## src/rtl/ook_pkg.sv

```systemverilog
// ook_pkg: shared definitions for the OOK receive path.
//   ook_state_e  - demodulator FSM states (IDLE, RUN)
//   OOK_MID      - ADC code for zero carrier
//   OOK_MAG_W    - rectified magnitude width
//   ook_mag_f()  - rectifier, reusable by other OOK blocks
package ook_pkg;

  localparam logic [7:0] OOK_MID   = 8'd128;
  localparam int         OOK_MAG_W = 7;

  typedef enum logic [0:0] {
    ST_IDLE = 1'b0,
    ST_RUN  = 1'b1
  } ook_state_e;

  // adc >= 128 is exactly adc[7]=1, so adc-128 is adc[6:0]; below mid-scale
  // 127-adc is the bitwise inverse of adc[6:0]. Range is 0..127 either way.
  function automatic logic [OOK_MAG_W-1:0] ook_mag_f(input logic [7:0] s);
    return s[7] ? s[6:0] : ~s[6:0];
  endfunction

endpackage

```

## src/rtl/ook_mag.sv

```systemverilog
// ook_mag: combinational rectifier for unsigned ADC samples around OOK_MID.
//   adc_i [7:0]  unsigned sample
//   mag_o [6:0]  |sample - mid-scale|, 0..127
module ook_mag
  import ook_pkg::*;
(
  input  logic [7:0]           adc_i,
  output logic [OOK_MAG_W-1:0] mag_o
);

  assign mag_o = ook_mag_f(adc_i);

endmodule

```

## src/rtl/ook_demod.sv

```systemverilog
// ook_demod: on-off-keying demodulator. Rectifies ADC samples, integrates
// magnitude over SPB-sample windows and slices each window against bit_thr.
//   clk, rst          clock, synchronous active-low reset
//   sample_valid, adc sample stream (one sample per valid cycle)
//   det_thr           per-sample magnitude needed to detect carrier start
//   bit_thr           window-sum threshold (bits above ACC_W must be zero)
//   bit_out/bit_valid recovered bit and its one-cycle strobe
//   carrier_det       high while a carrier is being demodulated (RUN)
// Build option: OOK_DEMOD_DEGLITCH_EN - require 4 consecutive hits to start.
module ook_demod
  import ook_pkg::*;
#(
  parameter  int SPB        = 64,
  parameter  int ZERO_LIMIT = 8,
  localparam int ACC_W      = OOK_MAG_W + $clog2(SPB)
) (
  input  logic        clk,
  input  logic        rst,
  input  logic        sample_valid,
  input  logic [7:0]  adc,
  input  logic [6:0]  det_thr,
  input  logic [15:0] bit_thr,
  output logic        bit_out,
  output logic        bit_valid,
  output logic        carrier_det
);

  localparam int CNT_W = $clog2(SPB);
  localparam int ZR_W  = 8;

  ook_state_e             state_q, state_d;
  logic [ACC_W-1:0]       acc_q, acc_d;
  logic [CNT_W-1:0]       cnt_q, cnt_d;
  logic [ZR_W-1:0]        zr_q, zr_d;
  logic                   bit_q, bit_d;
  logic                   vld_q, vld_d;

  logic [OOK_MAG_W-1:0]   mag;
  logic [ACC_W-1:0]       sum;
  logic                   last, hit, win_bit;

  ook_mag u_mag (
    .adc_i (adc),
    .mag_o (mag)
  );

  assign sum     = acc_q + ACC_W'(mag);
  assign last    = (cnt_q == CNT_W'(SPB - 1));
  assign hit     = (mag >= det_thr);
  // 17-bit compare keeps this legal even when ACC_W reaches 16.
  assign win_bit = (17'(sum) >= 17'(bit_thr));

`ifdef OOK_DEMOD_DEGLITCH_EN
  logic [1:0] hit_q, hit_d;   // consecutive start hits seen so far
  logic [8:0] pre_q, pre_d;   // sum of those hits' magnitudes (<= 3*127)
`endif

  always_comb begin
    state_d = state_q;
    acc_d   = acc_q;
    cnt_d   = cnt_q;
    zr_d    = zr_q;
    bit_d   = bit_q;
    vld_d   = 1'b0;
`ifdef OOK_DEMOD_DEGLITCH_EN
    hit_d   = hit_q;
    pre_d   = pre_q;
`endif
    if (sample_valid) begin
      case (state_q)
        ST_IDLE: begin
`ifdef OOK_DEMOD_DEGLITCH_EN
          if (hit) begin
            if (hit_q == 2'd3) begin
              // Fourth hit: the first hit becomes window sample 0.
              state_d = ST_RUN;
              acc_d   = ACC_W'(pre_q) + ACC_W'(mag);
              cnt_d   = CNT_W'(4);
              hit_d   = 2'd0;
              pre_d   = 9'd0;
            end else begin
              hit_d = hit_q + 2'd1;
              pre_d = pre_q + 9'(mag);
            end
          end else begin
            hit_d = 2'd0;
            pre_d = 9'd0;
          end
`else
          if (hit) begin
            state_d = ST_RUN;
            acc_d   = ACC_W'(mag);
            cnt_d   = CNT_W'(1);
          end
`endif
        end
        ST_RUN: begin
          if (last) begin
            vld_d = 1'b1;
            bit_d = win_bit;
            acc_d = '0;
            cnt_d = '0;
            if (win_bit) begin
              zr_d = '0;
            end else if (zr_q == ZR_W'(ZERO_LIMIT - 1)) begin
              // This zero completes the run: carrier lost.
              zr_d    = '0;
              state_d = ST_IDLE;
            end else begin
              zr_d = zr_q + 1'b1;
            end
          end else begin
            acc_d = sum;
            cnt_d = cnt_q + 1'b1;
          end
        end
      endcase
    end
  end

  always_ff @(posedge clk) begin
    if (!rst) begin
      state_q <= ST_IDLE;
      acc_q   <= '0;
      cnt_q   <= '0;
      zr_q    <= '0;
      bit_q   <= 1'b0;
      vld_q   <= 1'b0;
`ifdef OOK_DEMOD_DEGLITCH_EN
      hit_q   <= 2'd0;
      pre_q   <= 9'd0;
`endif
    end else begin
      state_q <= state_d;
      acc_q   <= acc_d;
      cnt_q   <= cnt_d;
      zr_q    <= zr_d;
      bit_q   <= bit_d;
      vld_q   <= vld_d;
`ifdef OOK_DEMOD_DEGLITCH_EN
      hit_q   <= hit_d;
      pre_q   <= pre_d;
`endif
    end
  end

  assign bit_out     = bit_q;
  assign bit_valid   = vld_q;
  assign carrier_det = (state_q == ST_RUN);

endmodule
```

## config.mk

```make
export PLATFORM = asap7
export DESIGN_NAME = ook_demod
export DESIGN_NICKNAME = d
export VERILOG_FILES = /design/src/rtl/ook_pkg.sv /design/src/rtl/ook_mag.sv /design/src/rtl/ook_demod.sv
export SDC_FILE = /design/constraint.sdc
export NUM_CORES = 1
export LEC_CHECK = 0
export ABC_AREA = 0
export BUFFER_PORTS_ARGS = -buffer_cell BUFx2_ASAP7_75t_R
export CAP_MARGIN = 0
export CELL_PAD_IN_SITES_DETAIL_PLACEMENT = 1
export CELL_PAD_IN_SITES_GLOBAL_PLACEMENT = 1
export CORE_ASPECT_RATIO = 0.8
export CORE_MARGIN = 3
export CORE_UTILIZATION = 42
export CORNER = TC
export CTS_CLUSTER_DIAMETER = 30
export DETAILED_ROUTE_END_ITERATION = 10
export HOLD_SLACK_MARGIN = 15.0
export PLACE_DENSITY = 0.76
export SETUP_SLACK_MARGIN = 2.0
export SKIP_LAST_GASP = 1
export SYNTH_ARGS = -nofsm -noshare
export SYNTH_HDL_FRONTEND = slang
export SYNTH_SLANG_ARGS = --single-unit
```

## constraint.sdc

```tcl
# times in ps, capacitances in fF
create_clock -name clk -period 425 [get_ports clk]
set_input_delay 21.25 -clock clk [delete_from_list [all_inputs] [get_ports clk]]
set_output_delay 21.25 -clock clk [all_outputs]
set_load 0.5 [all_outputs]
```

# Word level (Yosys, flattened, before mapping)
# Cells that the tools add are included.
[classes] n_addsub=3 n_lt_le_gt_ge=2 n_eq_ne=3 n_mux=15 bitwise=2 reduce_logical=3
[ops] operator="$mux 13" n=2
[ops] operator="$pmux 13 s2" n=1
[ops] operator="$ge 13x16->1" n=1
[ops] operator="$mux 8" n=2
[ops] operator="$add 13x7->13" n=1
[ops] operator="$mux 6" n=2
[ops] operator="$pmux 6 s2" n=1
[ops] operator="$add 8x1->8 const B" n=1
[ops] operator="$eq 8x3->1 const B" n=1
[ops] operator="$ge 7x7->1" n=1
[ops] operator="$mux 7" n=1
[ops] operator="$not 7->7" n=1
[ops] operator="$add 6x1->6 const B" n=1
[ops] operator="$eq 6x6->1 const B" n=1
[ops] operator="$reduce_and 3->1" n=2
[ops] operator="$mux 1" n=5
[ops] operator="$ne 2x2->1 const B" n=1
[ops] operator="$pmux 1 s2" n=1
[ops] operator="$reduce_and 2->1" n=1
[ops] operator="$not 1->1" n=1
[word_totals] ff_bits=30 input_bits=34

# Longest topological paths before layout
# Gate-level depths: netlist of the first run.
[logic_depth] depth_word=7 mapped_depth=15 depth_no_buf=14

# Cells and area by module
# A second synthesis of the first run with hierarchy kept.
[unflattened] hier_cells=336 hier_area_um2=40.197
[modules_own_cells] mod="ook_demod" instances=1 cells_each=328 area_per_inst_um2=38.710 seq_area_each_um2=8.748
[modules_own_cells] mod="ook_mag" instances=1 cells_each=8 area_per_inst_um2=1.487 seq_area_each_um2=0.000

# Worst setup path before layout of the first run
# OpenSTA, ideal clock, no wires.
[synth_path] path_type="input -> register" startpoint="input adc[7]" endpoint="register state_q (netlist: carrier_det)" t_arrival_ps=459.7 path_slack_ps=-56.2 cell_stages=15 n_path_buf=1 path_cell_list="BUFx6f -> XOR2x2 -> OR2x2 -> FAx1 -> INVx1 -> AO22x1 -> OA22x2 -> OA31x2 -> OA211x2 -> OR4x1 -> AO21x1 -> OA211x2 -> OA211x2 -> AO21x1 -> AOI21x1"
[synth_via] elab_chain_len=6
[synth_rtl] element="start: declaration" line="ook_demod.sv:20" rtl="input logic [7:0] adc,"
[synth_rtl] element="$mux 7 *" line="ook_pkg.sv:19" rtl="return s[7] ? s[6:0] : ~s[6:0];"
[synth_rtl] element="$add 13x7->13" line="ook_demod.sv:47" rtl="assign sum = acc_q + ACC_W'(mag);"
[synth_rtl] element="$ge 13x16->1" line="ook_demod.sv:51" rtl="assign win_bit = (17'(sum) >= 17'(bit_thr));"
[synth_rtl] element="$mux 1" line="ook_demod.sv:103" rtl="if (win_bit) begin"
[synth_rtl] element="$mux 1" line="ook_demod.sv:98" rtl="if (last) begin"
[synth_rtl] element="$pmux 1 s2 *" line="ook_demod.sv:70" rtl="case (state_q)"
[synth_rtl] element="end signal: assignment" line="ook_demod.sv:134" rtl="state_q <= state_d;"
[synth_rtl] element="end: declaration" line="ook_demod.sv:31" rtl="ook_state_e state_q, state_d;"
# Every way passes the cells marked *; elsewhere a longest branch is shown, timed or not.
# A chain may end at the register's enable or synchronous reset.

# Worst setup path in the final report of the first run
[layout_path] startpoint="register acc_q[0]" endpoint="register zr_q[4]"
[layout_via] elab_chain_len=3
[layout_rtl] element="start: declaration" line="ook_demod.sv:32" rtl="logic [ACC_W-1:0] acc_q, acc_d;"
[layout_rtl] element="start signal: assignment" line="ook_demod.sv:124" rtl="acc_q <= '0;"
[layout_rtl] element="start signal: assignment" line="ook_demod.sv:135" rtl="acc_q <= acc_d;"
[layout_rtl] element="$add 13x7->13" line="ook_demod.sv:47"
[layout_rtl] element="$ge 13x16->1" line="ook_demod.sv:51"
[layout_rtl] element="$mux 8" line="ook_demod.sv:103"
[layout_rtl] element="end signal: assignment" line="ook_demod.sv:137" rtl="zr_q <= zr_d;"
[layout_rtl] element="end: declaration" line="ook_demod.sv:34" rtl="logic [ZR_W-1:0] zr_q, zr_d;"
# No other way between the ends.

==> results of run 1 <==
[stage by stage]
step           setup slack, ps  total power, mW  area, sq um  setup TNS (ps)
2_1_floorplan            -40.1            0.186         40.1            -339
3_3_place_gp             -34.6            0.218         47.9            -306
3_5_place_dp             -40.1            0.220         47.9            -361
4_1_cts                  -24.7            0.321         49.5            -206
5_1_grt                  -32.9            0.330         49.6            -308
6_report                 -24.1            0.320         49.6            -212
[routing by layer]
| metal | part of all wire | wire length [um] |
|---|---|---|
| M7 | 0 | 0 |
| M6 | 0 | 0 |
| M5 | 0.022 | 21 |
| M4 | 0.082 | 78 |
| M3 | 0.45 | 424 |
| M2 | 0.45 | 427 |
[how the worst min path moves through the flow]
stage | slack (ps) | endpoint | startpoint | cells past startpoint
3_5_place_dp | 65 | carrier_det | sample_valid | 3
3_3_place_gp | 64 | carrier_det | sample_valid | 3
6_report | 20 | acc_q[11] | rst | 2
4_1_cts | 18 | carrier_det | sample_valid | 4
2_1_floorplan | 36 | carrier_det | sample_valid | 2
5_1_grt | 20 | carrier_det | sample_valid | 4
[sequential cells by signal (all words and copies together), names as in the netlist]
name and flops:
cnt_q 6, acc_q 13, bit_out 1, carrier_det 1, bit_valid 1, zr_q 8
[critical path, stage by stage (launching register included)]
cell                  delay, ps
DFFHQNx1_ASAP7_75t_R         55
OR2x2_ASAP7_75t_R            29
FAx1_ASAP7_75t_R             21
BUFx3_ASAP7_75t_R            30
INVx2_ASAP7_75t_R             8
AO22x2_ASAP7_75t_R           27
OA22x2_ASAP7_75t_R           27
OA31x2_ASAP7_75t_R           27
OA211x2_ASAP7_75t_R          37
OR4x1_ASAP7_75t_R            34
AO21x1_ASAP7_75t_R           20
OA211x2_ASAP7_75t_R          36
OA211x2_ASAP7_75t_R          40
OR2x6_ASAP7_75t_R            32
AND4x2_ASAP7_75t_R           19
[kinds of logic (layout without fill, tap and decap cells)]
logic type / count (synthesis) / in the layout
AND/OR/NAND/NOR: 116 / 116
flip-flops: 30 / 30
buffers and inverters: 56 / 141
adder cells (fa/ha/maj): 6 / 6
AO/OA/AOI/OAI: 106 / 106
XOR/XNOR: 23 / 23
[cells in the final DEF, fill, tap and decap left out, types with 4 or more instances in the layout]
| cell type | count |
|---|---|
| AND2x2_ASAP7_75t_R | 20 |
| AND3x1_ASAP7_75t_R | 13 |
| AND4x1_ASAP7_75t_R | 6 |
| AND4x2_ASAP7_75t_R | 6 |
| AO21x1_ASAP7_75t_R | 23 |
| AO221x1_ASAP7_75t_R | 5 |
| AO22x1_ASAP7_75t_R | 4 |
| AO32x1_ASAP7_75t_R | 4 |
| AOI21x1_ASAP7_75t_R | 9 |
| BUFx2_ASAP7_75t_R | 37 |
| BUFx3_ASAP7_75t_R | 54 |
| BUFx4_ASAP7_75t_R | 5 |
| DFFHQNx1_ASAP7_75t_R | 30 |
| INVx1_ASAP7_75t_R | 40 |
| MAJx2_ASAP7_75t_R | 5 |
| NAND2x1_ASAP7_75t_R | 17 |
| NOR2x1_ASAP7_75t_R | 13 |
| OA211x2_ASAP7_75t_R | 21 |
| OA21x2_ASAP7_75t_R | 16 |
| OA22x2_ASAP7_75t_R | 7 |
| OA31x2_ASAP7_75t_R | 4 |
| OAI21x1_ASAP7_75t_R | 4 |
| OR2x2_ASAP7_75t_R | 9 |
| OR3x1_ASAP7_75t_R | 20 |
| OR4x1_ASAP7_75t_R | 5 |
| XNOR2x2_ASAP7_75t_R | 13 |
| XOR2x2_ASAP7_75t_R | 9 |
[power by group through the flow]
stage	sequential [mW]	combinational (mW)	clock, mW
6_report	0.0918	0.125	0.104
5_1_grt	0.0921	0.131	0.107
4_1_cts	0.0919	0.125	0.104
3_5_place_dp	0.0954	0.124	0
3_3_place_gp	0.0953	0.123	0
2_1_floorplan	0.0960	0.0895	0
[final cells by class]
cell class,instances,area (sq um),area share
Sequential cell,30,8.75,0.177
Clock buffer,7,1.39,0.0279
Multi-Input combinational cell,251,28.2,0.568
Clock inverter,1,0.0729,0.00147
Tap cell,62,1.81,0.0365
Timing Repair Buffer,92,7.57,0.153
Inverter,41,1.81,0.0365
[timing repair]
item	4_1_cts	5_1_grt
hold buffers	1	0
setup buffers	0	1
gates resized for setup	3	0
setup endpoints to repair	10	10
hold endpoints to repair	1	0
pin swaps	4	4
==> flow_metrics.py, run 1 <==
metrics = {
    "cts": {
        "worst_skew_pair.late_latency_ps": 56,
        "cts-buffers-inserted": 5,
        "worst_setup_hold_path_clk_slew_ps": 22,
        "tritoncts": "built",
        "clock-sinks": 30,
        "clockRootBuffer": "BUFx4_ASAP7_75t_R",
        "cts.htree.levels": 2,
        "maximum_number_of_buffers_from_clock_root_to_sink": 2,
    },
    "cells_and_area": {
        "num-fill-cells": 695,
        "final_nets": 456,
        "area_added_between_synthesis_and_finish_pct": 24.1,
        "finalCoreUtilization": 0.545,
        "share_of_cells_above_drive_strength_1": 0.514,
        "post_layout_nonfiller_instances": 484,
        "insertedDiodeCount": 0,
    },
    "logic_synthesis": {
        "post_synthesis_share_of_cell_area_spent_on_and_or_nand_and_nor_gates": 0.272,
        "synthFlopType": "DFFHQNx1_ASAP7_75t_R",
        "synth_compound_gate_area_share": 0.318,
        "netlist-cell-type-count": 39,
        "synth_comb_area_leader": "compound AO/OA/AOI/OAI gates",
        "post-synth-top-count-cell": "INVx1_ASAP7_75t_R",
        "synthesis.area_per_instance_sq_um": 0.118,
        "ys_warn_count": 1,
        "synthesized_flop_and_latch_total": 30,
        "post_synth_fa_ha_maj_area_fraction": 0.0215,
        "syn_inst": 337,
        "leading_cell_types_by_count_after_synthesis": "INVx1_ASAP7_75t_R, DFFHQNx1_ASAP7_75t_R, AO21x1_ASAP7_75t_R, OA211x2_ASAP7_75t_R",
        "postSynthNetCount": 372,
        "seq_area_frac_synth": 0.219,
        "yosysTopAreaCell": "DFFHQNx1_ASAP7_75t_R",
        "netlist_top_cells_area": "DFFHQNx1_ASAP7_75t_R, OA211x2_ASAP7_75t_R, AO21x1_ASAP7_75t_R",
        "synth_top_area_frac": 0.219,
        "synth_async_sr_flop_share": 0,
        "synthesis.area_sq_um": 39.9,
        "post_synth_xor_area_fraction": 0.0928,
    },
    "worst_setup_path": {
        "timing.critical_path.fanout_max": 6,
        "crit_required_ps": 478,
        "critical_path_class": "flip-flop to flip-flop",
        "critical_path.reg2reg.startpoint": "acc_q[0]",
        "arrival_ps": 502,
        "cp-start-kind": "flip-flop",
        "endpoint": "zr_q[4]",
        "reg2reg_setup_slack_ps": -24,
        "timing.critical_path.from": "acc_q[0]",
        "setup.worst_path.end_class": "flip-flop",
        "ff2ff_path_depth": 14,
        "regToRegEndpoint": "zr_q[4]",
    },
    "detailed_routing": {
        "detail_route.iter0.violations": 136,
        "postRouteAntennaNets": 0,
        "first_pass_iters": 4,
        "post_drt_via_cell_ratio": 6.92,
        "routed_wirelength_um": 952,
        "avgRoutedWirePerCell_um": 1.97,
        "drc": 0,
        "via_count": 3351,
    },
    "floorplanning": {
        "core_sq_um": 90.8,
        "row_count": 31,
        "floorplan.initialDensity": 0.439,
        "die_w_um": 16.9,
        "die-area_sq_um": 249,
        "floorplan.io_pins": 37,
        "chipHeight_um": 14.7,
    },
    "timing": {
        "hold_slack_ps": 20.0,
        "number_of_max_slew_violations_in_the_final_report": 0,
        "finalHoldViolCount": 0,
        "period_share": 1.06,
        "unrepaired_setup_endpoints_after_global_routing": "true",
        "actual_slew_at_the_worst_max_slew_pin_ps": 93.8,
        "fmax_mhz": 2230,
        "slew_headroom": 0.707,
        "fin_worst_skew_ps": 3.28,
        "number_of_setup_violations_in_the_final_report": 10,
        "postLayoutSetupSlackWorst_ps": -24.1,
        "min_period_ps": 449,
    },
    "global_route": {
        "gr_m2_demand_resource": 0.111,
        "first_global_vias": 3133,
        "global_route_m4_utilization": 0.0152,
        "busiest_grt_layer": "M2",
        "grt_first_pass_wirelength_um": 1510,
        "gr-total-overflow": 0,
        "globalRouteTotalUtil": 0.0452,
        "globalRoutem3Util": 0.0837,
        "grt_max_degree": 28,
    },
    "placed_design": {
        "place.port_buffers": 36,
        "number_of_placed_instances_taps_included": 474,
        "finalWeightedCongestion": 0.527,
        "dp.final_hpwl_um": 783,
    },
    "outcome": {
        "violated_checks": "setup timing",
        "outcome": "complete, but fails checks",
    },
    "job": {
        "drv_cap": 0,
    },
    "pwr": {
        "sw_frac_of_total": 0.292,
        "power.density_cell_area_mw_per_mm2": 6460,
        "vdd_drop_max_v": 0.00356,
        "power.sequential.fraction": 0.287,
        "combinationalPowerShare": 0.390,
        "netSwitchingPower_mw": 0.0935,
        "internal_power_mw": 0.227,
        "p_clk_frac": 0.323,
        "static-leakage-power_nw": 46.3,
    },
    "hold_path": {
        "min-delay-path-class": "input pin to flip-flop",
    },
}
Note: power is estimated with default switching activity, not from simulation.
==> run 2: changes to the inputs <==
- PLACE_DENSITY: 0.76 -> default
- PLACE_DENSITY_LB_ADDON: default -> 0.1
==> run 2 against run 1 <==
Die area unchanged; combinational power about the same; count of clock-buffer cells in the layout fell by 1; worst hold slack got worse by 1.4 ps; the run still ends with setup timing unresolved; clock power fell by 45%; first-iteration DRC count fell by 60%; critical path type unchanged; total power down 14%; largest cell class unchanged; cell area decreased by 2.8%; highest routed layer unchanged; clock skew rose by 0.26 ps; critical path depth did not move; via count down 0.66%; cell count decreased by 1.7%; largest power group unchanged.
==> flow_metrics.py, run 2 (synthesis results as in run 1) <==
metrics = {
    "outcome": {
        "outcome": "complete, but fails checks",
        "violated_checks": "setup timing",
    },
    "cells_and_area": {
        "share_of_cells_above_drive_strength_1": 0.502,
        "multiInputGateArea_sq_um": 28.2,
        "final_nets": 449,
        "commonest_non_fill_non_tap_cell_in_the_layout": "BUFx3_ASAP7_75t_R",
        "insertedDiodeCount": 0,
        "registers.top_by_ff_count": "acc_q",
        "area.sequential_sq_um": 8.75,
        "largest_registers": "acc_q: 13 flops, zr_q: 8 flops, cnt_q: 6 flops",
        "area_added_between_synthesis_and_finish_pct": 20.7,
        "finalCoreUtilization": 0.530,
        "largest_reg_flops": 13,
        "num-fill-cells": 681,
        "most-common-layout-cells": "BUFx3_ASAP7_75t_R, INVx1_ASAP7_75t_R, BUFx2_ASAP7_75t_R",
    },
    "floorplanning": {
        "floorplan.initialDensity": 0.439,
        "core_sq_um": 90.8,
        "die_w_um": 16.9,
        "row_count": 31,
        "chipHeight_um": 14.7,
        "floorplan.io_pins": 37,
        "die-area_sq_um": 249,
    },
    "pwr": {
        "sw_frac_of_total": 0.327,
        "combinationalPowerShare": 0.458,
        "p_clk_frac": 0.208,
        "power.density_cell_area_mw_per_mm2": 5700,
        "static-leakage-power_nw": 43.4,
        "netSwitchingPower_mw": 0.0897,
        "internal_power_mw": 0.185,
        "power.sequential.fraction": 0.335,
        "vdd_drop_max_v": 0.00197,
    },
    "placed_design": {
        "place.port_buffers": 36,
        "finalWeightedCongestion": 0.537,
        "place_worst_setup_slack_ps": -43.3,
        "dp.final_hpwl_um": 791,
    },
    "worst_setup_path": {
        "cp-start-kind": "flip-flop",
        "reg2reg_setup_slack_ps": -26,
        "timing.critical_path.fanout_max": 6,
        "critical_path.reg2reg.startpoint": "acc_q[0]",
        "regToRegEndpoint": "zr_q[1]",
        "setup.worst_path.end_class": "flip-flop",
        "critical_path_class": "flip-flop to flip-flop",
        "arrival_ps": 503,
        "ff2ff_path_depth": 14,
        "crit_required_ps": 477,
    },
    "cts": {
        "clockRootBuffer": "BUFx4_ASAP7_75t_R",
        "worst_skew_pair.late_latency_ps": 55,
        "tritoncts": "built",
        "clock-sinks": 30,
        "cts-buffers-inserted": 5,
        "worst_setup_hold_path_clk_slew_ps": 21,
        "maximum_number_of_buffers_from_clock_root_to_sink": 2,
        "cts.htree.levels": 2,
    },
    "detailed_routing": {
        "avgRoutedWirePerCell_um": 2.04,
        "post_drt_via_cell_ratio": 6.99,
        "wl_m2_um": 418,
        "drc": 0,
        "detail_route.iter0.violations": 55,
        "m4RoutedLength_um": 84,
        "detailroute.wirelength.m3_um": 438,
        "routed_wirelength_um": 972,
        "postRouteAntennaNets": 0,
        "via_count": 3329,
        "first_pass_iters": 2,
    },
    "timing": {
        "fmax_mhz": 2220,
        "number_of_setup_violations_in_the_final_report": 10,
        "final.setup.tns_ps": -230,
        "period_share": 1.06,
        "hold_slack_ps": 18.6,
        "slew_headroom": 0.706,
        "finalHoldViolCount": 0,
        "fin_worst_skew_ps": 3.54,
        "min_period_ps": 451,
        "unrepaired_setup_endpoints_after_global_routing": "true",
        "number_of_max_slew_violations_in_the_final_report": 0,
        "postLayoutSetupSlackWorst_ps": -25.9,
        "actual_slew_at_the_worst_max_slew_pin_ps": 94.1,
    },
    "global_route": {
        "first_global_vias": 3205,
        "grt_first_pass_wirelength_um": 1540,
        "grt_max_degree": 28,
        "globalRouteTotalUtil": 0.0469,
        "gr-total-overflow": 0,
    },
    "hold_path": {
        "min_delay_path_depth": 4,
        "min-delay-path-class": "input pin to flip-flop",
        "timing.hold.worst_endpoint": "carrier_det",
        "worst_hold_startpoint": "sample_valid",
    },
    "job": {
        "drv_cap": 0,
    },
}
run 2: worst max-delay path, stage by stage (launching register included):
cell and delay (ps):
DFFHQNx1_ASAP7_75t_R 56, OR2x2_ASAP7_75t_R 29, FAx1_ASAP7_75t_R 20, BUFx3_ASAP7_75t_R 30
INVx2_ASAP7_75t_R 7, AO22x2_ASAP7_75t_R 27, OA22x2_ASAP7_75t_R 26, OA31x2_ASAP7_75t_R 28
OA211x2_ASAP7_75t_R 38, OR4x1_ASAP7_75t_R 34, AO21x1_ASAP7_75t_R 22, OA211x2_ASAP7_75t_R 37
OA211x2_ASAP7_75t_R 40, OR2x6_ASAP7_75t_R 32, AND4x2_ASAP7_75t_R 19
run 2: power by group through the flow:
stage / registers (mW) / clock network, mW / logic [mW]
after CTS: 0.0919 / 0.0576 / 0.126
after global routing: 0.0922 / 0.0599 / 0.132
after global placement: 0.0953 / 0 / 0.124
after detailed placement: 0.0953 / 0 / 0.125
after floorplan: 0.0960 / 0 / 0.0895
final: 0.0919 / 0.0570 / 0.126
run 2: how the worst max path moves through the flow:
stage,from,end,cells past startpoint
3_5_place_dp,adc[7],zr_q[6],16
6_report,acc_q[0],zr_q[1],14
4_1_cts,acc_q[0],zr_q[7],14
5_1_grt,acc_q[0],zr_q[6],14
3_3_place_gp,adc[7],zr_q[2],16
2_1_floorplan,adc[7],carrier_det,15
run 2: layout make-up:
type | instances | share of cell area
well taps | 62 | 0.0375
multi-input cells | 251 | 0.584
inverters | 41 | 0.0375
flip-flops and latches | 30 | 0.182
clock inverters | 1 | 0.00151
clock buffers | 6 | 0.0130
repair buffers | 85 | 0.144
run 2: stage by stage:
step	instance area, sq um	std cells	total power, mW
floorplan	40.1	337	0.186
global placement	47.2	466	0.219
detailed placement	47.2	466	0.220
CTS	48.0	474	0.275
global route	48.2	476	0.284
finish	48.2	476	0.275
run 2: repair_timing:
| item | 4_1_cts | 5_1_grt |
|---|---|---|
| hold buffers | 1 | 0 |
| setup buffers | 0 | 2 |
| endpoints found under the setup margin | 10 | 10 |
| endpoints found under the hold margin | 1 | 0 |
| pin swaps | 4 | 4 |
| gates resized for setup | 1 | 0 |
run 2: routing by layer:
metal	up-vias	share of wire	track usage
M7	-	0	0
M6	0	0	0
M5	0	0.031	0.0102
M4	31	0.086	0.0189
M3	131	0.45	0.0877
M2	1812	0.43	0.110
M1	1355	-	-
==> run 3: changes to the inputs <==
- CORE_UTILIZATION: 42 -> 43
- CTS_BUF_LIST: default -> BUFx4_ASAP7_75t_R BUFx8_ASAP7_75t_R
- SETUP_SLACK_MARGIN: 2.0 -> default
==> run 3 against run 2 <==
The flow still finishes with violations (setup timing); register-to-register slack improved by 4 ps; global-route usage shrank 0.10 points; sequential power about the same; clock skew is 0.88 ps lower; combinational power is essentially flat; sequential share of layout area fell by 0.093 points; fmax is 0.85% higher; clock power up 12%; wire length is 1.3% lower; sequential cell count did not move; die area down 1.4%; worst hold slack better by 3.3 ps; largest cell class unchanged.
==> flow_metrics.py, run 3 (synthesis results as in run 1) <==
metrics = {
    "outcome": {
        "outcome": "complete, but fails checks",
        "violated_checks": "setup timing",
    },
    "job": {
        "drv_cap": 0,
    },
    "cells_and_area": {
        "post_layout_nonfiller_instances": 478,
        "largest_registers": "acc_q: 13 flops, zr_q: 8 flops, cnt_q: 6 flops",
        "registers.top_by_ff_count": "acc_q",
        "final_design_area_no_fill_sq_um": 48.4,
        "most-common-layout-cells": "BUFx3_ASAP7_75t_R, INVx1_ASAP7_75t_R, BUFx2_ASAP7_75t_R",
        "final_nets": 450,
        "num-fill-cells": 687,
        "largest_reg_flops": 13,
        "share_of_cells_above_drive_strength_1": 0.507,
        "area_added_between_synthesis_and_finish_pct": 21.3,
        "finalCoreUtilization": 0.538,
        "commonest_non_fill_non_tap_cell_in_the_layout": "BUFx3_ASAP7_75t_R",
        "insertedDiodeCount": 0,
    },
    "cts": {
        "clock-sinks": 30,
        "maximum_number_of_buffers_from_clock_root_to_sink": 2,
        "clockRootBuffer": "BUFx4_ASAP7_75t_R",
        "tritoncts": "built",
        "worst_skew_pair.late_latency_ps": 54,
        "cts-buffers-inserted": 5,
        "worst_setup_hold_path_clk_slew_ps": 20,
        "cts.htree.levels": 2,
    },
    "timing": {
        "number_of_max_slew_violations_in_the_final_report": 0,
        "postLayoutSetupSlackWorst_ps": -22.1,
        "actual_slew_at_the_worst_max_slew_pin_ps": 95.4,
        "number_of_setup_violations_in_the_final_report": 10,
        "fin_worst_skew_ps": 2.66,
        "slew_headroom": 0.702,
        "finalHoldViolCount": 0,
        "period_share": 1.05,
        "min_period_ps": 447,
        "unrepaired_setup_endpoints_after_global_routing": "true",
        "fmax_mhz": 2240,
    },
    "pwr": {
        "vdd_drop_max_v": 0.00184,
        "power.density_cell_area_mw_per_mm2": 5800,
        "static-leakage-power_nw": 44.1,
    },
    "placed_design": {
        "finalWeightedCongestion": 0.529,
        "number_of_placed_instances_taps_included": 468,
        "placedInstanceArea_sq_um": 47.4,
        "dp.final_hpwl_um": 785,
        "place.port_buffers": 36,
    },
    "detailed_routing": {
        "detail_route.iter0.violations": 117,
        "via_count": 3322,
        "drc": 0,
        "post_drt_via_cell_ratio": 6.95,
        "postRouteAntennaNets": 0,
        "avgRoutedWirePerCell_um": 2.01,
        "first_pass_iters": 3,
        "routed_wirelength_um": 959,
    },
    "floorplanning": {
        "row_count": 31,
        "chipHeight_um": 14.6,
        "die_w_um": 16.8,
        "die-area_sq_um": 245,
        "core_sq_um": 89.9,
        "floorplan.initialDensity": 0.444,
        "floorplan.io_pins": 37,
    },
    "global_route": {
        "gr-total-overflow": 0,
        "grt_max_degree": 28,
        "first_global_vias": 3120,
        "grt_first_pass_wirelength_um": 1510,
        "globalRouteTotalUtil": 0.0459,
    },
    "worst_setup_path": {
        "cp_num_buf_inv": 2,
        "setup.worst_path.end_class": "flip-flop",
        "arrival_ps": 499,
        "timing.critical_path.from": "acc_q[0]",
        "crit_required_ps": 476,
        "timing.critical_path.max_delay_family": "compound AO/OA/AOI/OAI gates",
        "timing.critical_path.cells": "OR2x2, FAx1, BUFx3, INVx2, AO22x2, OA22x2, OA31x2, OA211x2, OR4x1, AO21x1, OA211x2, OA211x2, OR2x6, AND4x2",
        "critical_path.reg2reg.startpoint": "acc_q[0]",
        "critical-path-max-stage-delay_ps": 55,
        "critPathSlowestCell": "DFFHQNx1_ASAP7_75t_R",
        "critical_path_class": "flip-flop to flip-flop",
        "timing.critical_path.mode_cell": "OA211x2_ASAP7_75t_R",
        "timing.critical_path.fanout_max": 6,
        "cp-start-kind": "flip-flop",
    },
    "hold_path": {
        "min-delay-path-class": "input pin to flip-flop",
        "worst_hold_startpoint": "sample_valid",
    },
}
==> run 3: per-layer routing <==
layer | vias to the layer above | wire [um] | global-route usage
M1 | 1357 | - | -
M2 | 1818 | 426 | 0.111
M3 | 121 | 420 | 0.0849
M4 | 26 | 76 | 0.0153
M5 | 0 | 35 | 0.0108
M6 | 0 | 0 | 0
M7 | - | 0 | 0
==> run 3: final cells by class <==
cell class / count / area [sq um] / share of cell area
multi-input combinational: 251 / 28.2 / 0.582
sequential: 30 / 8.75 / 0.181
timing repair buffer: 86 / 7.04 / 0.145
inverter: 41 / 1.81 / 0.0373
tap: 62 / 1.81 / 0.0373
clock buffer: 7 / 0.787 / 0.0163
clock inverter: 1 / 0.0583 / 0.00120
==> run 3: where the power goes <==
part	total [mW]	internal, mW	switching (mW)
combinational	0.125	0.0692	0.0554
clock	0.0641	0.0338	0.0303
sequential	0.0919	0.0885	0.00345
total	0.281	0.191	0.0891
==> run 3: timing repair <==
| action | CTS | global route |
|---|---|---|
| pin swaps | 8 | 2 |
| setup buffers | 1 | 0 |
| gates cloned | 0 | 0 |
| setup endpoints to repair | 10 | 10 |
| hold endpoints to repair | 1 | 0 |
| resized for setup | 2 | 0 |
| hold buffers | 1 | 0 |
==> run 3: worst reg2reg max path, stage delays in order (launching register included) <==
cell	delay (ps)
DFFHQNx1_ASAP7_75t_R	55
OR2x2_ASAP7_75t_R	29
FAx1_ASAP7_75t_R	20
BUFx3_ASAP7_75t_R	30
INVx2_ASAP7_75t_R	8
AO22x2_ASAP7_75t_R	27
OA22x2_ASAP7_75t_R	26
OA31x2_ASAP7_75t_R	27
OA211x2_ASAP7_75t_R	37
OR4x1_ASAP7_75t_R	34
AO21x1_ASAP7_75t_R	20
OA211x2_ASAP7_75t_R	37
OA211x2_ASAP7_75t_R	40
OR2x6_ASAP7_75t_R	33
AND4x2_ASAP7_75t_R	21
==> run 3: final timing paths <==
path         slack (ps)  cells after the start          end
max                 -22                     14      zr_q[4]
min                  22                      4  carrier_det
max reg2reg         -22                     14      zr_q[4]
min reg2reg          70                      2      bit_out
==> run 3: metrics by stage <==
| stage | power (mW) | hold WS [ps] | setup slack, ps | setup TNS, ps |
|---|---|---|---|---|
| 6_report | 0.281 | 21.9 | -22.1 | -185 |
| 4_1_cts | 0.282 | 20.6 | -21.8 | -190 |
| 3_5_place_dp | 0.220 | 65.2 | -40.9 | -366 |
| 5_1_grt | 0.291 | 21.0 | -34.4 | -313 |
| 3_3_place_gp | 0.219 | 64.6 | -37.1 | -332 |
| 2_1_floorplan | 0.186 | 36.0 | -40.1 | -339 |
